$ cat config.mk
export PLATFORM = ihp-sg13g2
export DESIGN_NAME = ifetch_ctrl
export DESIGN_NICKNAME = d
export VERILOG_FILES = /design/src/rtl/ifetch_pkg.sv /design/src/rtl/fetch_fifo.sv /design/src/rtl/ifetch_ctrl.sv
export SDC_FILE = /design/constraint.sdc
export NUM_CORES = 1
export LEC_CHECK = 0
export BUFFER_PORTS_ARGS = -buffer_cell sg13g2_buf_4
export CAP_MARGIN = 5
export CORE_UTILIZATION = 50
export CTS_BUF_LIST = sg13g2_buf_4 sg13g2_buf_8
export DETAILED_ROUTE_END_ITERATION = 8
export HOLD_SLACK_MARGIN = 0.06
export PLACE_DENSITY = 0.84
export SETUP_SLACK_MARGIN = 0.1
export SLEW_MARGIN = 0
export SYNTH_ARGS = -nofsm -noshare
export SYNTH_HDL_FRONTEND = slang
export SYNTH_HIERARCHICAL = 1
export SYNTH_SLANG_ARGS = --single-unit
export TNS_END_PERCENT = 100
$ cat constraint.sdc
create_clock -name CLK -period 1.7 [get_ports CLK]
set_input_delay 0.34 -clock CLK [delete_from_list [all_inputs] [get_ports CLK]]
set_output_delay 0.34 -clock CLK [all_outputs]
set_load 0.005 [all_outputs]
$ cat src/rtl/ifetch_pkg.sv
// Shared definitions for the instruction fetch controller.
//   PC_W       : width of byte addresses into instruction RAM
//   INSTR_W    : width of one instruction word
//   HALT_INSTR : opcode that stops fetch once it has been buffered
//   state_t    : fetch FSM states
package ifetch_pkg;

  localparam int unsigned PC_W    = 8;
  localparam int unsigned INSTR_W = 16;
  localparam logic [INSTR_W-1:0] HALT_INSTR = 16'h0001;

  typedef enum logic [1:0] {
    RUN,
    HALT_WAIT,
    HALT
  } state_t;

endpackage

$ cat src/rtl/fetch_fifo.sv
// Prefetch buffer: DEPTH-entry circular FIFO with synchronous flush.
//   CLK, RESET : clock, synchronous active-high reset
//   flush      : drop all entries (any pop in the same cycle is still consumed)
//   push       : write push_data; accepted when not full or when popping
//   pop        : consume head; ignored when empty
//   valid      : at least one entry present
//   full       : DEPTH entries present
//   head_data  : oldest entry, zero when empty
module fetch_fifo #(
  parameter int unsigned DEPTH = 2,
  parameter int unsigned WIDTH = 24
) (
  input  logic             CLK,
  input  logic             RESET,
  input  logic             flush,
  input  logic             push,
  input  logic [WIDTH-1:0] push_data,
  input  logic             pop,
  output logic             valid,
  output logic             full,
  output logic [WIDTH-1:0] head_data
);

  localparam int unsigned PTR_W = (DEPTH > 1) ? $clog2(DEPTH) : 1;
  localparam int unsigned CNT_W = $clog2(DEPTH + 1);

  logic [WIDTH-1:0] mem [DEPTH];
  logic [PTR_W-1:0] rd_ptr;
  logic [PTR_W-1:0] wr_ptr;
  logic [CNT_W-1:0] count;
  logic             do_push;
  logic             do_pop;

  function automatic logic [PTR_W-1:0] ptr_inc(input logic [PTR_W-1:0] p);
    return (p == PTR_W'(DEPTH - 1)) ? '0 : p + PTR_W'(1);
  endfunction

  assign valid     = (count != '0);
  assign full      = (count == CNT_W'(DEPTH));
  assign do_pop    = pop && valid;
  assign do_push   = push && (!full || do_pop);
  assign head_data = valid ? mem[rd_ptr] : '0;

  always_ff @(posedge CLK) begin
    if (RESET || flush) begin
      rd_ptr <= '0;
      wr_ptr <= '0;
      count  <= '0;
    end else begin
      if (do_push) wr_ptr <= ptr_inc(wr_ptr);
      if (do_pop)  rd_ptr <= ptr_inc(rd_ptr);
      case ({do_push, do_pop})
        2'b10:   count <= count + CNT_W'(1);
        2'b01:   count <= count - CNT_W'(1);
        default: count <= count;
      endcase
    end
  end

  always_ff @(posedge CLK) begin
    if (!RESET && !flush && do_push) mem[wr_ptr] <= push_data;
  end

endmodule

$ cat src/rtl/ifetch_ctrl.sv
// Instruction fetch controller: fetches 16-bit words from a combinational
// instruction RAM into a small prefetch buffer feeding decode.
//   CLK, RESET  : clock, synchronous active-high reset
//   IM_ADDR     : fetch byte address (always even)
//   IM_Q        : RAM read data for IM_ADDR, same cycle
//   DEC_VALID   : head entry valid
//   DEC_READY   : decode accepts head entry
//   DEC_INSTR   : head instruction (0 when empty)
//   DEC_PC      : head byte address (0 when empty)
//   REDIR_VALID : single-cycle redirect; flushes buffer, restarts at REDIR_PC
//   REDIR_PC    : redirect target byte address (bit 0 ignored)
//   RESUME      : leave HALT and continue fetching from the held PC
//   HALTED      : fetch stopped after a HALT instruction and buffer drained
module ifetch_ctrl
  import ifetch_pkg::*;
#(
  parameter int unsigned DEPTH    = 2,
  parameter logic [7:0]  RESET_PC = 8'h00
) (
  input  logic                CLK,
  input  logic                RESET,
  output logic [PC_W-1:0]     IM_ADDR,
  input  logic [INSTR_W-1:0]  IM_Q,
  output logic                DEC_VALID,
  input  logic                DEC_READY,
  output logic [INSTR_W-1:0]  DEC_INSTR,
  output logic [PC_W-1:0]     DEC_PC,
  input  logic                REDIR_VALID,
  input  logic [PC_W-1:0]     REDIR_PC,
  input  logic                RESUME,
  output logic                HALTED
);

  localparam logic [PC_W-1:0] ALIGN_MASK = 8'hFE;

  state_t                    state;
  state_t                    state_nxt;
  logic [PC_W-1:0]           pc;
  logic [PC_W-1:0]           pc_nxt;
  logic                      push;
  logic                      pop;
  logic                      flush;
  logic                      fifo_valid;
  logic                      fifo_full;
  logic [PC_W+INSTR_W-1:0]   head;

  assign IM_ADDR   = pc;
  assign pop       = fifo_valid && DEC_READY;
  assign DEC_VALID = fifo_valid;
  assign DEC_PC    = head[PC_W+INSTR_W-1:INSTR_W];
  assign DEC_INSTR = head[INSTR_W-1:0];
  assign HALTED    = (state == HALT);

  always_comb begin
    state_nxt = state;
    pc_nxt    = pc;
    push      = 1'b0;
    flush     = 1'b0;
    if (REDIR_VALID) begin
      flush     = 1'b1;
      pc_nxt    = REDIR_PC & ALIGN_MASK;
      state_nxt = RUN;
    end else begin
      case (state)
        RUN: begin
          // A same-cycle pop frees a slot, so a full buffer keeps streaming.
          if (!fifo_full || pop) begin
            push   = 1'b1;
            pc_nxt = pc + PC_W'(2);
            if (IM_Q == HALT_INSTR) state_nxt = HALT_WAIT;
          end
        end
        HALT_WAIT: if (!fifo_valid) state_nxt = HALT;
        HALT:      if (RESUME) state_nxt = RUN;
        default:   state_nxt = RUN;
      endcase
    end
  end

  always_ff @(posedge CLK) begin
    if (RESET) begin
      state <= RUN;
      pc    <= RESET_PC & ALIGN_MASK;
    end else begin
      state <= state_nxt;
      pc    <= pc_nxt;
    end
  end

  fetch_fifo #(
    .DEPTH (DEPTH),
    .WIDTH (PC_W + INSTR_W)
  ) u_fifo (
    .CLK       (CLK),
    .RESET     (RESET),
    .flush     (flush),
    .push      (push),
    .push_data ({pc, IM_Q}),
    .pop       (pop),
    .valid     (fifo_valid),
    .full      (fifo_full),
    .head_data (head)
  );

endmodule

=== Word-level counts from Yosys, hierarchy flattened ===
Memories as Yosys holds them, arrays and structs flattened. A register that Yosys moved wholly into a read port is not among the register bits.
Index checks and enable logic that the tools add are counted.

* Memories kept: 1
* Output and inout bits: 34
* Memory bits (writable): 48
* Flip-flop bits (word level): 14
* Bits of input ports: 29
* Logic and storage cells: 62

* $add $sub $neg: 5
* Equality and inequality tests: 10
* Reductions and logical operators: 20
* Mux-type cells: 20

{| class="wikitable"
|+ Memories
! memory !! words !! bits a word !! read ports !! clocked after memory_dff !! write ports !! line !! source
|-
| u_fifo.mem || 2 || 24 || 1 || 1 || 1 || fetch_fifo.sv:27 || <nowiki>logic [WIDTH-1:0] mem [DEPTH];</nowiki>
|}

{| class="wikitable"
|+ Operators with widths
! cell !! count
|-
| 24-bit two-way mux || 1
|-
| 8-bit two-way mux || 3
|-
| 16-bit by 1-bit == test with 1-bit output, second input constant || 1
|-
| 1-bit two-way mux || 10
|-
| 8-bit by 2-bit adder with 8-bit output, second input constant || 1
|-
| 2-bit two-way mux || 4
|-
| 2-bit inequality test, second input constant || 4
|-
| 2-bit nonzero test || 4
|-
| 2-bit == test, second input constant || 3
|-
| 2-bit one-hot mux with 3 select lines || 1
|-
| 1-bit logical AND || 5
|-
| 2-bit by 1-bit == test with 1-bit output, second input constant || 2
|-
| 2-bit one-hot mux with 2 select lines || 1
|-
| 2-bit AND reduction || 2
|-
| 4-bit AND reduction || 1
|-
| 1-bit zero test || 3
|-
| 1-bit logical OR || 3
|-
| 1-bit adder, second input constant || 2
|-
| 2-bit by 1-bit adder with 2-bit output, second input constant || 1
|-
| 2-bit zero test || 1
|-
| 2-bit OR reduction || 1
|-
| 2-bit by 1-bit subtractor with 2-bit output, second input constant || 1
|}

=== Logic depth before layout (Yosys ltp) ===
Gate-level depths: netlist of run 1.

* Word-level depth: 10
* Depth in mapped cells: 13
* Gate-level depth less buffers: 9

=== Modules after synthesis ===
The synthesis of run 1 kept the hierarchy.

{| class="wikitable"
|+ By module, submodules not included
! module !! sequential area each (µm²) !! area each (µm²) !! times used !! cells each
|-
| fetch_fifo || 2596.4 || 4494.3 || 1 || 214
|-
| ifetch_ctrl || 440.9 || 1005.1 || 1 || 70
|}

=== Least setup slack after synthesis of run 1 ===
OpenSTA, ideal clock, no wires.

* Path type: register to register
* Start point: reg u_fifo.count[1]
* End point: mem u_fifo.mem[1][20]
* Data required time: 1.578 ns
* Path slack: -0.140 ns
* Arrival time: 1.718 ns
* Clock period less this slack: 1.840 ns
* Setup time: 0.122 ns
* Buffers on the path: 4
* Stages on the path, launching flop included: 13
* Path through: dfrbpq_1 buf_8 nor2_1 buf_1 inv_1 and2_2 o21ai_1 buf_4 nor2_1 o21ai_1 nor4_2 buf_8 mux2_1

* Cells in the longest elaborated chain, start to end: 10
* Elaborated cells between the ends (all ways): 14
* Classes of those cells: eq/ne (1); mux (5); reduce/logical (8)

{| class="wikitable"
|+ RTL lines
! what !! line !! source
|-
| from (decl) || fetch_fifo.sv:30 || <nowiki>logic [CNT_W-1:0] count;</nowiki>
|-
| from (signal assigned) || fetch_fifo.sv:53 || <nowiki>2'b10: count <= count + CNT_W'(1);</nowiki>
|-
| from (signal assigned) || fetch_fifo.sv:54 || <nowiki>2'b01: count <= count - CNT_W'(1);</nowiki>
|-
| from (signal assigned) || fetch_fifo.sv:55 || <nowiki>default: count <= count;</nowiki>
|-
| 2-bit nonzero test || fetch_fifo.sv:38 || <nowiki>assign valid = (count != '0);</nowiki>
|-
| named net DEC_VALID || ifetch_ctrl.sv:24 || <nowiki>output logic DEC_VALID,</nowiki>
|-
| 1-bit logical AND || ifetch_ctrl.sv:48 || <nowiki>assign pop = fifo_valid && DEC_READY;</nowiki>
|-
| named net pop || ifetch_ctrl.sv:41 || <nowiki>logic pop;</nowiki>
|-
| 1-bit logical OR || ifetch_ctrl.sv:67 || <nowiki>if (!fifo_full || pop) begin</nowiki>
|-
| 1-bit two-way mux || ifetch_ctrl.sv:67 ||
|-
| 1-bit two-way mux || ifetch_ctrl.sv:64 || <nowiki>case (state)</nowiki>
|-
| 1-bit two-way mux || ifetch_ctrl.sv:59 || <nowiki>if (REDIR_VALID) begin</nowiki>
|-
| named net push || ifetch_ctrl.sv:40 || <nowiki>logic push;</nowiki>
|-
| 1-bit logical AND || fetch_fifo.sv:41 || <nowiki>assign do_push = push && (!full || do_pop);</nowiki>
|-
| 1-bit logical AND || fetch_fifo.sv:61 || <nowiki>if (!RESET && !flush && do_push) mem[wr_ptr] <= push_data;</nowiki>
|-
| 1-bit two-way mux || fetch_fifo.sv:61 ||
|-
| 1-bit two-way mux (implied by the code) || fetch_fifo.sv:61 ||
|-
| to (decl) || fetch_fifo.sv:27 ||
|}

The timed path passes the listed nets, and every way through them passes these cells.

=== Worst setup path after layout of run 1 ===
* Start point: reg u_fifo.count[1]
* End point: mem u_fifo.mem[1][7]

* Cells in the longest elaborated chain, start to end: 10
* Elaborated cells between the ends (all ways): 14
* Classes of those cells: eq/ne (1); mux (5); reduce/logical (8)

{| class="wikitable"
|+ RTL lines
! what !! line
|-
| 2-bit nonzero test || fetch_fifo.sv:38
|-
| 1-bit logical AND || ifetch_ctrl.sv:48
|-
| named net pop || ifetch_ctrl.sv:41
|-
| 1-bit logical OR || ifetch_ctrl.sv:67
|-
| 1-bit two-way mux || ifetch_ctrl.sv:67
|-
| 1-bit two-way mux || ifetch_ctrl.sv:64
|-
| 1-bit two-way mux || ifetch_ctrl.sv:59
|-
| named net push || ifetch_ctrl.sv:40
|-
| 1-bit logical AND || fetch_fifo.sv:41
|-
| 1-bit logical AND || fetch_fifo.sv:61
|-
| 1-bit two-way mux || fetch_fifo.sv:61
|-
| 1-bit two-way mux (implied by the code) || fetch_fifo.sv:61
|}

The timed path passes the listed nets, and every way through them passes these cells.

==> results.yml, run 1 <==
status:
  status: "finished with violations"
  failed_checks: "max-fanout violations"
pwr:
  combinationalPowerShare_pct: 9.3
  power_density_nw_per_um2: 529
  swShare_pct: 17.1
  p_int_w: 0.00324
  total_leakage_power_nw: 251
  clkPwrFrac_pct: 29.9
  power_w: 0.00391
  p_sw_w: 0.000668
  seq_power_share_pct: 60.8
  ir_drop_mv: 3.60
route:
  drc: 0
  drt_wl_total_mm: 9.94
  wl_metal3_mm: 4.08
  drt_pre_antenna_iters: 4
  vias: 2289
  wl_metal4_um: 255
  wl_metal2_mm: 5.60
  wl_per_cell_um: 22.1
  routed_via_density: 5.10
  drt_iter0_drc: 112
  antenna_left: 0
job:
  max_cap_violations: 0
timing:
  hold_slack_ps: 182
  max_slew_margin_pct: 91.6
  fanout_violations: 1
  drv_slew: 0
  min_period_ps: 1540
  worst_slew_pin_slew_ps: 212
  setup_viol: 0
  fmax_mhz: 650
  fin_tns_setup_ps: 0
  post-route-period-util_pct: 90.5
  hold_viol: 0
  finalClockSkew_ps: 4.54
  rsz0062_at_grt: "true"
logic_synthesis:
  netlist_instances: 284
  yosysTopAreaCellShare_pct: 55.2
  post-synth-top-area-cell: "dfrbpq_1"
  synthTopCellsByArea: "dfrbpq_1 (55%), mux2_1 (16%), a21oi_1 (5.4%)"
  synth.distinct_cells: 28
  syn_area_per_cell_um2: 19.4
  yosysMostFrequentCell: "dfrbpq_1"
  ys_warn_count: 4
  synthesis.area_um2: 5500
  ys_seq_area_share_pct: 55.2
  yosys_register_bits: 62
  yosys_most_used_dff: "dfrbpq_1"
  synth_common_cells: "dfrbpq_1 (62), mux2_1 (48), a21oi_1 (33)"
critical_path:
  required_ps: 1910
  crit_path_max_incr_delay_ps: 230
  critPathTopFamily: "simple AND/OR/NAND/NOR gates"
  path_class: "flop to flop"
  path_buf_inv: 3
  path_cells: "nor2_2, inv_4, and2_2, o21ai_1, nor2_2, o21ai_1, nor4_2, buf_2, buf_2, mux2_1"
  start_kind: "flop"
  crit_path_max_fanout: 8
  rr_startpoint: "u_fifo/count[1]"
  critPathArrivalTime_ps: 1750
  critPathSlowestCell: "dfrbpq_2"
  worstSetupStartpoint: "u_fifo/count[1]"
  crit_path_end_kind: "flop"
global_routing:
  grt_pass1_vias: 2398
  grt_pass1_wl_mm: 15.6
  grtUsageTotal_pct: 7.14
  grt_max_degree: 17
  grt-ovfl-total: 0
  antenna_found_initial: 0
clock_network:
  clkSlewWorstSetupHoldPaths_ps: 30
  root_buffer: "buf_4"
  cts_buffers: 17
  tritoncts: "done"
  h-tree-depth: 4
  clk_latency_ps: 330
  hold_buffers: 0
  cts.path.max_buffers: 2
  clock_sinks: 62
cells_and_area:
  antenna_cells: 0
  seq_area_um2: 3040
  fillers: 516
  syn_to_final_growth_pct: 34.4
  multi_input_area_um2: 2200
  nNetsFinal: 465
  drive_above_1_share_pct: 22.3
floorplanning:
  die_x_um: 140
  die-area_um2: 19600
  rows: 27
  initial_utilization_pct: 51.7
  num_tap_cells: 0
  fp.dieH_um: 140
  core_um2: 10600
  pin_count: 63
worst_hold_path:
  hold_path_startpoint: "REDIR_VALID"
  hold_class: "primary input to flop"
placed_design:
  portBuffers: 60
  gp_routability_congestion: 0.522
  dp_hpwl_mm: 7.62
## power groups by stage
stage	Sequential [W]	Clock, W	Combinational, W
final	0.00238	0.00117	0.000364
after global routing	0.00240	0.00126	0.000404
after floorplan	0.00236	0	0.000227
after global placement	0.00238	0	0.000338
after CTS	0.00238	0.00119	0.000360
after detailed placement	0.00240	0	0.000352
## worst paths after layout
path	to	slack, ps	cells after the start
max	u_fifo/mem[1][7]	160	10
min	u_fifo/count[0]	180	2
max reg2reg	u_fifo/mem[1][7]	160	10
min reg2reg	u_fifo/wr_ptr	300	2
## sequential cells by signal, summed over array words and instances, names as in the netlist, named ones only
name           flops
IM_ADDR            7
u_fifo/mem        48
u_fifo/wr_ptr      1
state              2
u_fifo/rd_ptr      1
u_fifo/count       2
## cell type report
cell class	instances	share of cell area [%]
repair buffers	87	15.4
tie cells	65	6.38
flip-flops and latches	62	41.1
clock buffers	17	5.30
clock inverters	15	1.10
inverters	11	0.883
multi-input cells	192	29.8
## repair_timing
action,4_1_cts,5_1_grt
resized for setup,5,15
endpoints found under the hold margin,0,0
endpoints found under the setup margin,45,51
setup buffers,0,2
pin swaps,0,2
## layout by cell type (no fill, tap or decap), drive strengths merged, types with 6 or more instances in the layout
cell,count
nand2,29
nand2b,26
a21oi,33
nor2,7
nor4,6
xnor2,7
tiehi,62
o21ai,13
mux2,48
buf,104
inv,26
nor3,7
dfrbpq,62
## kinds of logic (layout without fill, tap and decap cells)
| logic type | Yosys count | in the layout | share of synthesized area (%) |
|---|---|---|---|
| AOI/OAI and AO/OA | 47 | 47 | 7.79 |
| xor gates and xnor gates | 7 | 7 | 1.85 |
| buffers and inverters | 27 | 130 | 4.42 |
| DFF | 62 | 62 | 55.2 |
| muxes | 48 | 48 | 15.8 |
| other | 3 | 65 | 0.396 |
| and+or+nand+nor | 90 | 90 | 14.5 |
## stage by stage
| step | instances | instance area [um2] | util (%) | worst slack, ps |
|---|---|---|---|---|
| finish | 449 | 7390 | 69.6 | 161 |
| global route | 449 | 7390 | 69.6 | 62.4 |
| CTS | 447 | 7320 | 68.9 | 104 |
| detailed placement | 415 | 6830 | 64.3 | 53.1 |
| global placement | 415 | 6830 | 64.3 | 88.6 |
| floorplan | 346 | 5990 | - | 15.5 |
## metal layers
metal / part of all wire, % / GRT usage [%] / vias up
Metal1: - / - / 1267
Metal2: 56 / 19.2 / 977
Metal3: 41 / 10.4 / 45
Metal4: 2.6 / 0 / 0
Metal5: 0 / 0 / -
No activity file was read; power rests on OpenSTA's default activity.
==> run 2, diff against run 1 <==
- CORE_ASPECT_RATIO: unset -> 1.1
- CORE_UTILIZATION: 50 -> 51
- PLACE_DENSITY: 0.84 -> 0.85
==> run 2 against run 1 <==
The run still ends with max-fanout violations unresolved. Register-to-register slack improved by 30 ps. Combinational power fell by 2%. Final area fell by 0.12%. Worst setup slack improved by 27 ps. Non-clock buffer count did not move. Highest routed layer unchanged.
==> results.yml, run 2 (same netlist as run 1, synthesis figures left out) <==
clock_network:
  clkSlewWorstSetupHoldPaths_ps: 30
  clk_latency_ps: 330
  clock_sinks: 62
  tritoncts: "done"
  hold_buffers: 0
  cts_buffers: 17
  h-tree-depth: 4
  cts.path.max_buffers: 2
  root_buffer: "buf_4"
placed_design:
  pre_cts_ws_ps: 4.85
  gp_routability_congestion: 0.521
  portBuffers: 60
  dp_hpwl_mm: 7.57
status:
  status: "finished with violations"
  failed_checks: "max-fanout violations"
route:
  antenna_left: 0
  wl_metal2_mm: 5.43
  drc: 0
  drt_iter0_drc: 170
  routed_via_density: 5.20
  drt_wl_total_mm: 9.82
  vias: 2336
  wl_metal3_mm: 4.18
  wl_metal4_um: 207
  wl_per_cell_um: 21.9
  drt_pre_antenna_iters: 4
  highest_layer: "Metal4"
timing:
  post-route-period-util_pct: 88.9
  worst_slew_pin_slew_ps: 269
  fin_tns_setup_ps: 0
  fin_ws_ps: 188
  min_period_ps: 1510
  fmax_mhz: 661
  hold_slack_ps: 173
  fanout_violations: 1
  setup_viol: 0
  finalClockSkew_ps: 2.72
  max_slew_margin_pct: 89.3
  hold_viol: 0
  drv_slew: 0
  rsz0062_at_grt: "true"
cells_and_area:
  antenna_cells: 0
  most-common-layout-cells: "buf_4 (65), tiehi (62), dfrbpq_1 (61), mux2_1 (48), a21oi_1 (33)"
  nNetsFinal: 465
  largest_register_ff_count: 48
  final_common_cell: "buf_4"
  largest_register: "u_fifo/mem"
  drive_above_1_share_pct: 22.3
  syn_to_final_growth_pct: 34.3
pwr:
  ir_drop_mv: 3.98
  power_density_nw_per_um2: 528
  total_leakage_power_nw: 242
  power_w: 0.00390
global_routing:
  grt_max_degree: 17
  grtUsageTotal_pct: 7.53
  grt_pass1_vias: 2430
  antenna_found_initial: 0
  grt_pass1_wl_mm: 15.7
  grt-ovfl-total: 0
critical_path:
  r2r_cells: 10
  critPathSlowestCell: "dfrbpq_2"
  path_class: "flop to flop"
  start_kind: "flop"
  rr_startpoint: "u_fifo/count[0]"
  path_buf_inv: 3
  required_ps: 1910
  crit_cells: 10
  critPathArrivalTime_ps: 1720
  crit_path_end_kind: "flop"
  reg2reg_to: "u_fifo/mem[1][22]"
  crit_path_max_incr_delay_ps: 220
  critPathTopFamily: "simple AND/OR/NAND/NOR gates"
  crit_path_max_fanout: 7
  reg2reg_slack_ps: 190
  path_cells: "nor2_2, inv_4, and2_2, o21ai_1, nor2_2, o21ai_1, nor4_2, buf_1, buf_2, mux2_1"
floorplanning:
  num_tap_cells: 0
  rows: 28
  core_um2: 10400
  die_x_um: 134
  die-area_um2: 19300
  fp.dieH_um: 144
  pin_count: 63
  initial_utilization_pct: 52.8
worst_hold_path:
  hold_path_startpoint: "RESET"
  hold_class: "primary input to flop"
  min_to: "IM_ADDR[1]"
  whs_path_depth: 2
job:
  max_cap_violations: 0
run 2: cell types whose count changed in the layout (fill, tap and decap cells not counted):
cell	before	now
buf_4	64	65
buf_2	9	10
dfrbpq_2	2	1
buf_8	18	17
buf_1	13	12
dfrbpq_1	60	61
run 2: what timing repair did:
action	4_1_cts	5_1_grt
gates resized for setup	2	12
cloned	0	0
setup buffers	2	1
pin swaps	1	0
setup endpoints to repair	26	42
run 2: metal layers:
layer | global-route usage [%] | up-vias
Metal5 | 0 | -
Metal4 | 0 | 0
Metal3 | 11.0 | 48
Metal2 | 20.4 | 1019
Metal1 | - | 1269
run 2: layout make-up:
cell class | count | area [um2]
flip-flops and latches | 62 | 3040
fillers | 482 | 3030
multi-input cells | 192 | 2200
repair buffers | 87 | 1130
tie cells | 65 | 472
clock buffers | 17 | 392
clock inverters | 15 | 81.6
inverters | 11 | 65.3
run 2: worst max-delay path by stage:
stage               startpoint                end  slack, ps
4_1_cts        u_fifo/count[0]   u_fifo/mem[0][8]        110
3_3_place_gp         DEC_READY   u_fifo/mem[1][0]         30
6_report       u_fifo/count[0]  u_fifo/mem[1][22]        190
5_1_grt        u_fifo/count[0]      DEC_INSTR[10]         90
3_5_place_dp         DEC_READY   u_fifo/mem[1][0]          5
2_1_floorplan  u_fifo/count[1]  u_fifo/mem[1][20]         20
run 2: report_power, final:
part | total [W] | internal [W] | switching (W)
registers | 0.00238 | 0.00228 | 0.0000929
logic | 0.000358 | 0.000225 | 0.000133
clock network | 0.00117 | 0.000734 | 0.000433
run 2: per-stage QoR:
step | instances | cell area, um2 | util, %
3_3_place_gp | 414 | 6840 | 65.7
6_report | 449 | 7380 | 70.9
5_1_grt | 449 | 7380 | 70.9
2_1_floorplan | 346 | 5990 | -
3_5_place_dp | 414 | 6840 | 65.7
4_1_cts | 448 | 7330 | 70.4
==> run 3, diff against run 2 <==
- ABC_AREA: unset -> 1
- CORE_UTILIZATION: 51 -> 52
==> run 3 against run 2 <==
Flip-flop and latch count is the same. Critical path type is now flop to output pin. Largest cell class unchanged. Register-to-register slack better by 50 ps. The run still ends with max-fanout violations unresolved. Clock power fell by 6%. Highest routed layer is now Metal5. Core utilization decreased by 0.87 points. Critical endpoint is now DEC_PC[5]. Final area grew 4.8%.
==> results.yml, run 3 <==
clock_network:
  h-tree-depth: 4
  clkSlewWorstSetupHoldPaths_ps: 30
  root_buffer: "buf_4"
  clk_latency_ps: 330
  cts.path.max_buffers: 2
  cts_buffers: 17
  clock_sinks: 62
  tritoncts: "done"
placed_design:
  pre_cts_ws_ps: 87.8
  portBuffers: 60
  gp_routability_congestion: 0.506
  dp_hpwl_mm: 8.91
  placed_cell_area_um2: 7270
pwr:
  seq_power_share_pct: 61.8
  p_sw_w: 0.000667
  clkPwrFrac_pct: 28.9
  power_density_nw_per_um2: 492
  combinationalPowerShare_pct: 9.3
  power_w: 0.00381
  total_leakage_power_nw: 251
  swShare_pct: 17.5
  ir_drop_mv: 5.95
  p_int_w: 0.00314
cells_and_area:
  nNetsFinal: 594
  largest_register_ff_count: 48
  most-common-layout-cells: "nand2_1 (112), buf_4 (64), tiehi (62), dfrbpq_1 (61), nand3_1 (57)"
  largest_register: "u_fifo/mem"
  post-route-util_pct: 70.0
  seq_area_um2: 3040
  antenna_cells: 0
  fillers: 564
  multi_input_area_um2: 2360
  stdcell_area_um2: 7740
  syn_to_final_growth_pct: 31.2
  drive_above_1_share_pct: 18.2
  final_common_cell: "nand2_1"
floorplanning:
  rows: 29
  pin_count: 63
  core_um2: 11000
  die_x_um: 137
  initial_utilization_pct: 53.4
  fp.dieH_um: 147
  num_tap_cells: 0
  die-area_um2: 20000
global_routing:
  grt_max_degree: 17
  grt_pass1_vias: 2963
  grt_pass1_wl_mm: 18.4
  grtUsageTotal_pct: 8.26
  grt-ovfl-total: 0
  antenna_found_initial: 0
logic_synthesis:
  yosysTopAreaCellShare_pct: 51.5
  synth_common_cells: "nand2_1 (113), dfrbpq_1 (62), nand3_1 (57)"
  synthesis.area_um2: 5900
  syn_area_per_cell_um2: 14.4
  ys_seq_area_share_pct: 51.5
  post-synth-top-area-cell: "dfrbpq_1"
  yosysMostFrequentCell: "nand2_1"
  netlist_instances: 410
  synthTopCellsByArea: "dfrbpq_1 (52%), nand2_1 (14%), nand3_1 (8.8%)"
  yosys_most_used_dff: "dfrbpq_1"
  synth.distinct_cells: 27
  ys_warn_count: 4
  yosys_register_bits: 62
route:
  wl_per_cell_um: 20.4
  drc: 0
  antenna_left: 0
  drt_wl_total_mm: 11.5
  vias: 3021
  routed_via_density: 5.35
  drt_iter0_drc: 192
  drt_pre_antenna_iters: 4
timing:
  post-route-period-util_pct: 88.5
  min_period_ps: 1500
  worst_slew_pin_slew_ps: 302
  fin_ws_ps: 195
  drv_slew: 0
  hold_viol: 0
  max_slew_margin_pct: 88.0
  fmax_mhz: 665
  finalClockSkew_ps: 3.43
  fin_tns_setup_ps: 0
  setup_viol: 0
  fanout_violations: 1
  rsz0062_at_grt: "true"
worst_hold_path:
  hold_class: "primary input to flop"
critical_path:
  crit_path_end_kind: "output pin"
  path_class: "flop to output pin"
  critPathArrivalTime_ps: 1160
  start_kind: "flop"
  required_ps: 1360
  crit_path_max_fanout: 8
status:
  failed_checks: "max-fanout violations"
  status: "finished with violations"
job:
  max_cap_violations: 0
## run 3: cell types whose count changed after synthesis, moves of 5 or more
cell      change
buf_1         +5
inv_1        +32
mux2_1       -48
nand2_1      +84
nand2b_1     -23
nand3_1      +54
nor2_1        +7
nor3_1        -6
o21ai_1      +14
xnor2_1       -5
## run 3: critical path, stage by stage (launching register included)
cell,delay (ps)
dfrbpq_2,210
inv_1,70
nand2_2,70
buf_8,100
buf_4,120
o21ai_1,60
a21oi_1,100
buf_4,120
## run 3: layout make-up
type	instances	area share (%)
multi-input cells	275	30.5
repair buffers	98	15.6
clock buffers	17	5.06
inverters	46	3.33
tie cells	65	6.10
clock inverters	2	0.141
flip-flops and latches	62	39.3
## run 3: kinds of logic after synthesis
group	count (synthesis)	share of synthesized area, %
buf+inv	70	8.37
simple gates	202	27.8
flops	62	51.5
other cells	3	0.369
compound gates	68	10.7
xor+xnor	5	1.23
## run 3: worst paths after layout
kind	end	cells past startpoint	slack, ps	start
setup / recovery	DEC_PC[5]	7	200	u_fifo/count[0]
hold / removal	u_fifo/mem[1][4]	3	190	IM_Q[4]
setup reg to reg	u_fifo/mem[0][8]	10	240	u_fifo/count[0]
hold reg to reg	u_fifo/mem[0][19]	2	280	u_fifo/mem[0][19]
## run 3: repair_timing
item | in CTS | in global routing
resized for setup | 7 | 12
setup endpoints to repair | 17 | 60
hold buffers | 0 | 0
cloned | 0 | 0
pin swaps | 0 | 0
setup buffers | 0 | 0
## run 3: power by group through the flow
stage	Sequential (W)	Combinational (W)	Clock (W)
after floorplan	0.00234	0.000204	0
after global placement	0.00236	0.000323	0
after detailed placement	0.00237	0.000341	0
after CTS	0.00235	0.000348	0.00113
after global routing	0.00237	0.000403	0.00120
final	0.00235	0.000354	0.00110
## run 3: layer usage
| layer | vias up | GRT usage, % | wire length (um) |
|---|---|---|---|
| Metal2 | 1295 | 21.4 | 6220 |
| Metal3 | 96 | 12.5 | 4740 |
| Metal1 | 1623 | - | - |
| Metal4 | 7 | 0 | 537 |
| Metal5 | - | 0 | 18 |
## run 3: metrics by stage
step	hold WS, ps	std cells
after floorplan	265	472
after global placement	275	546
after detailed placement	281	546
after CTS	174	565
after global routing	157	565
final	191	565
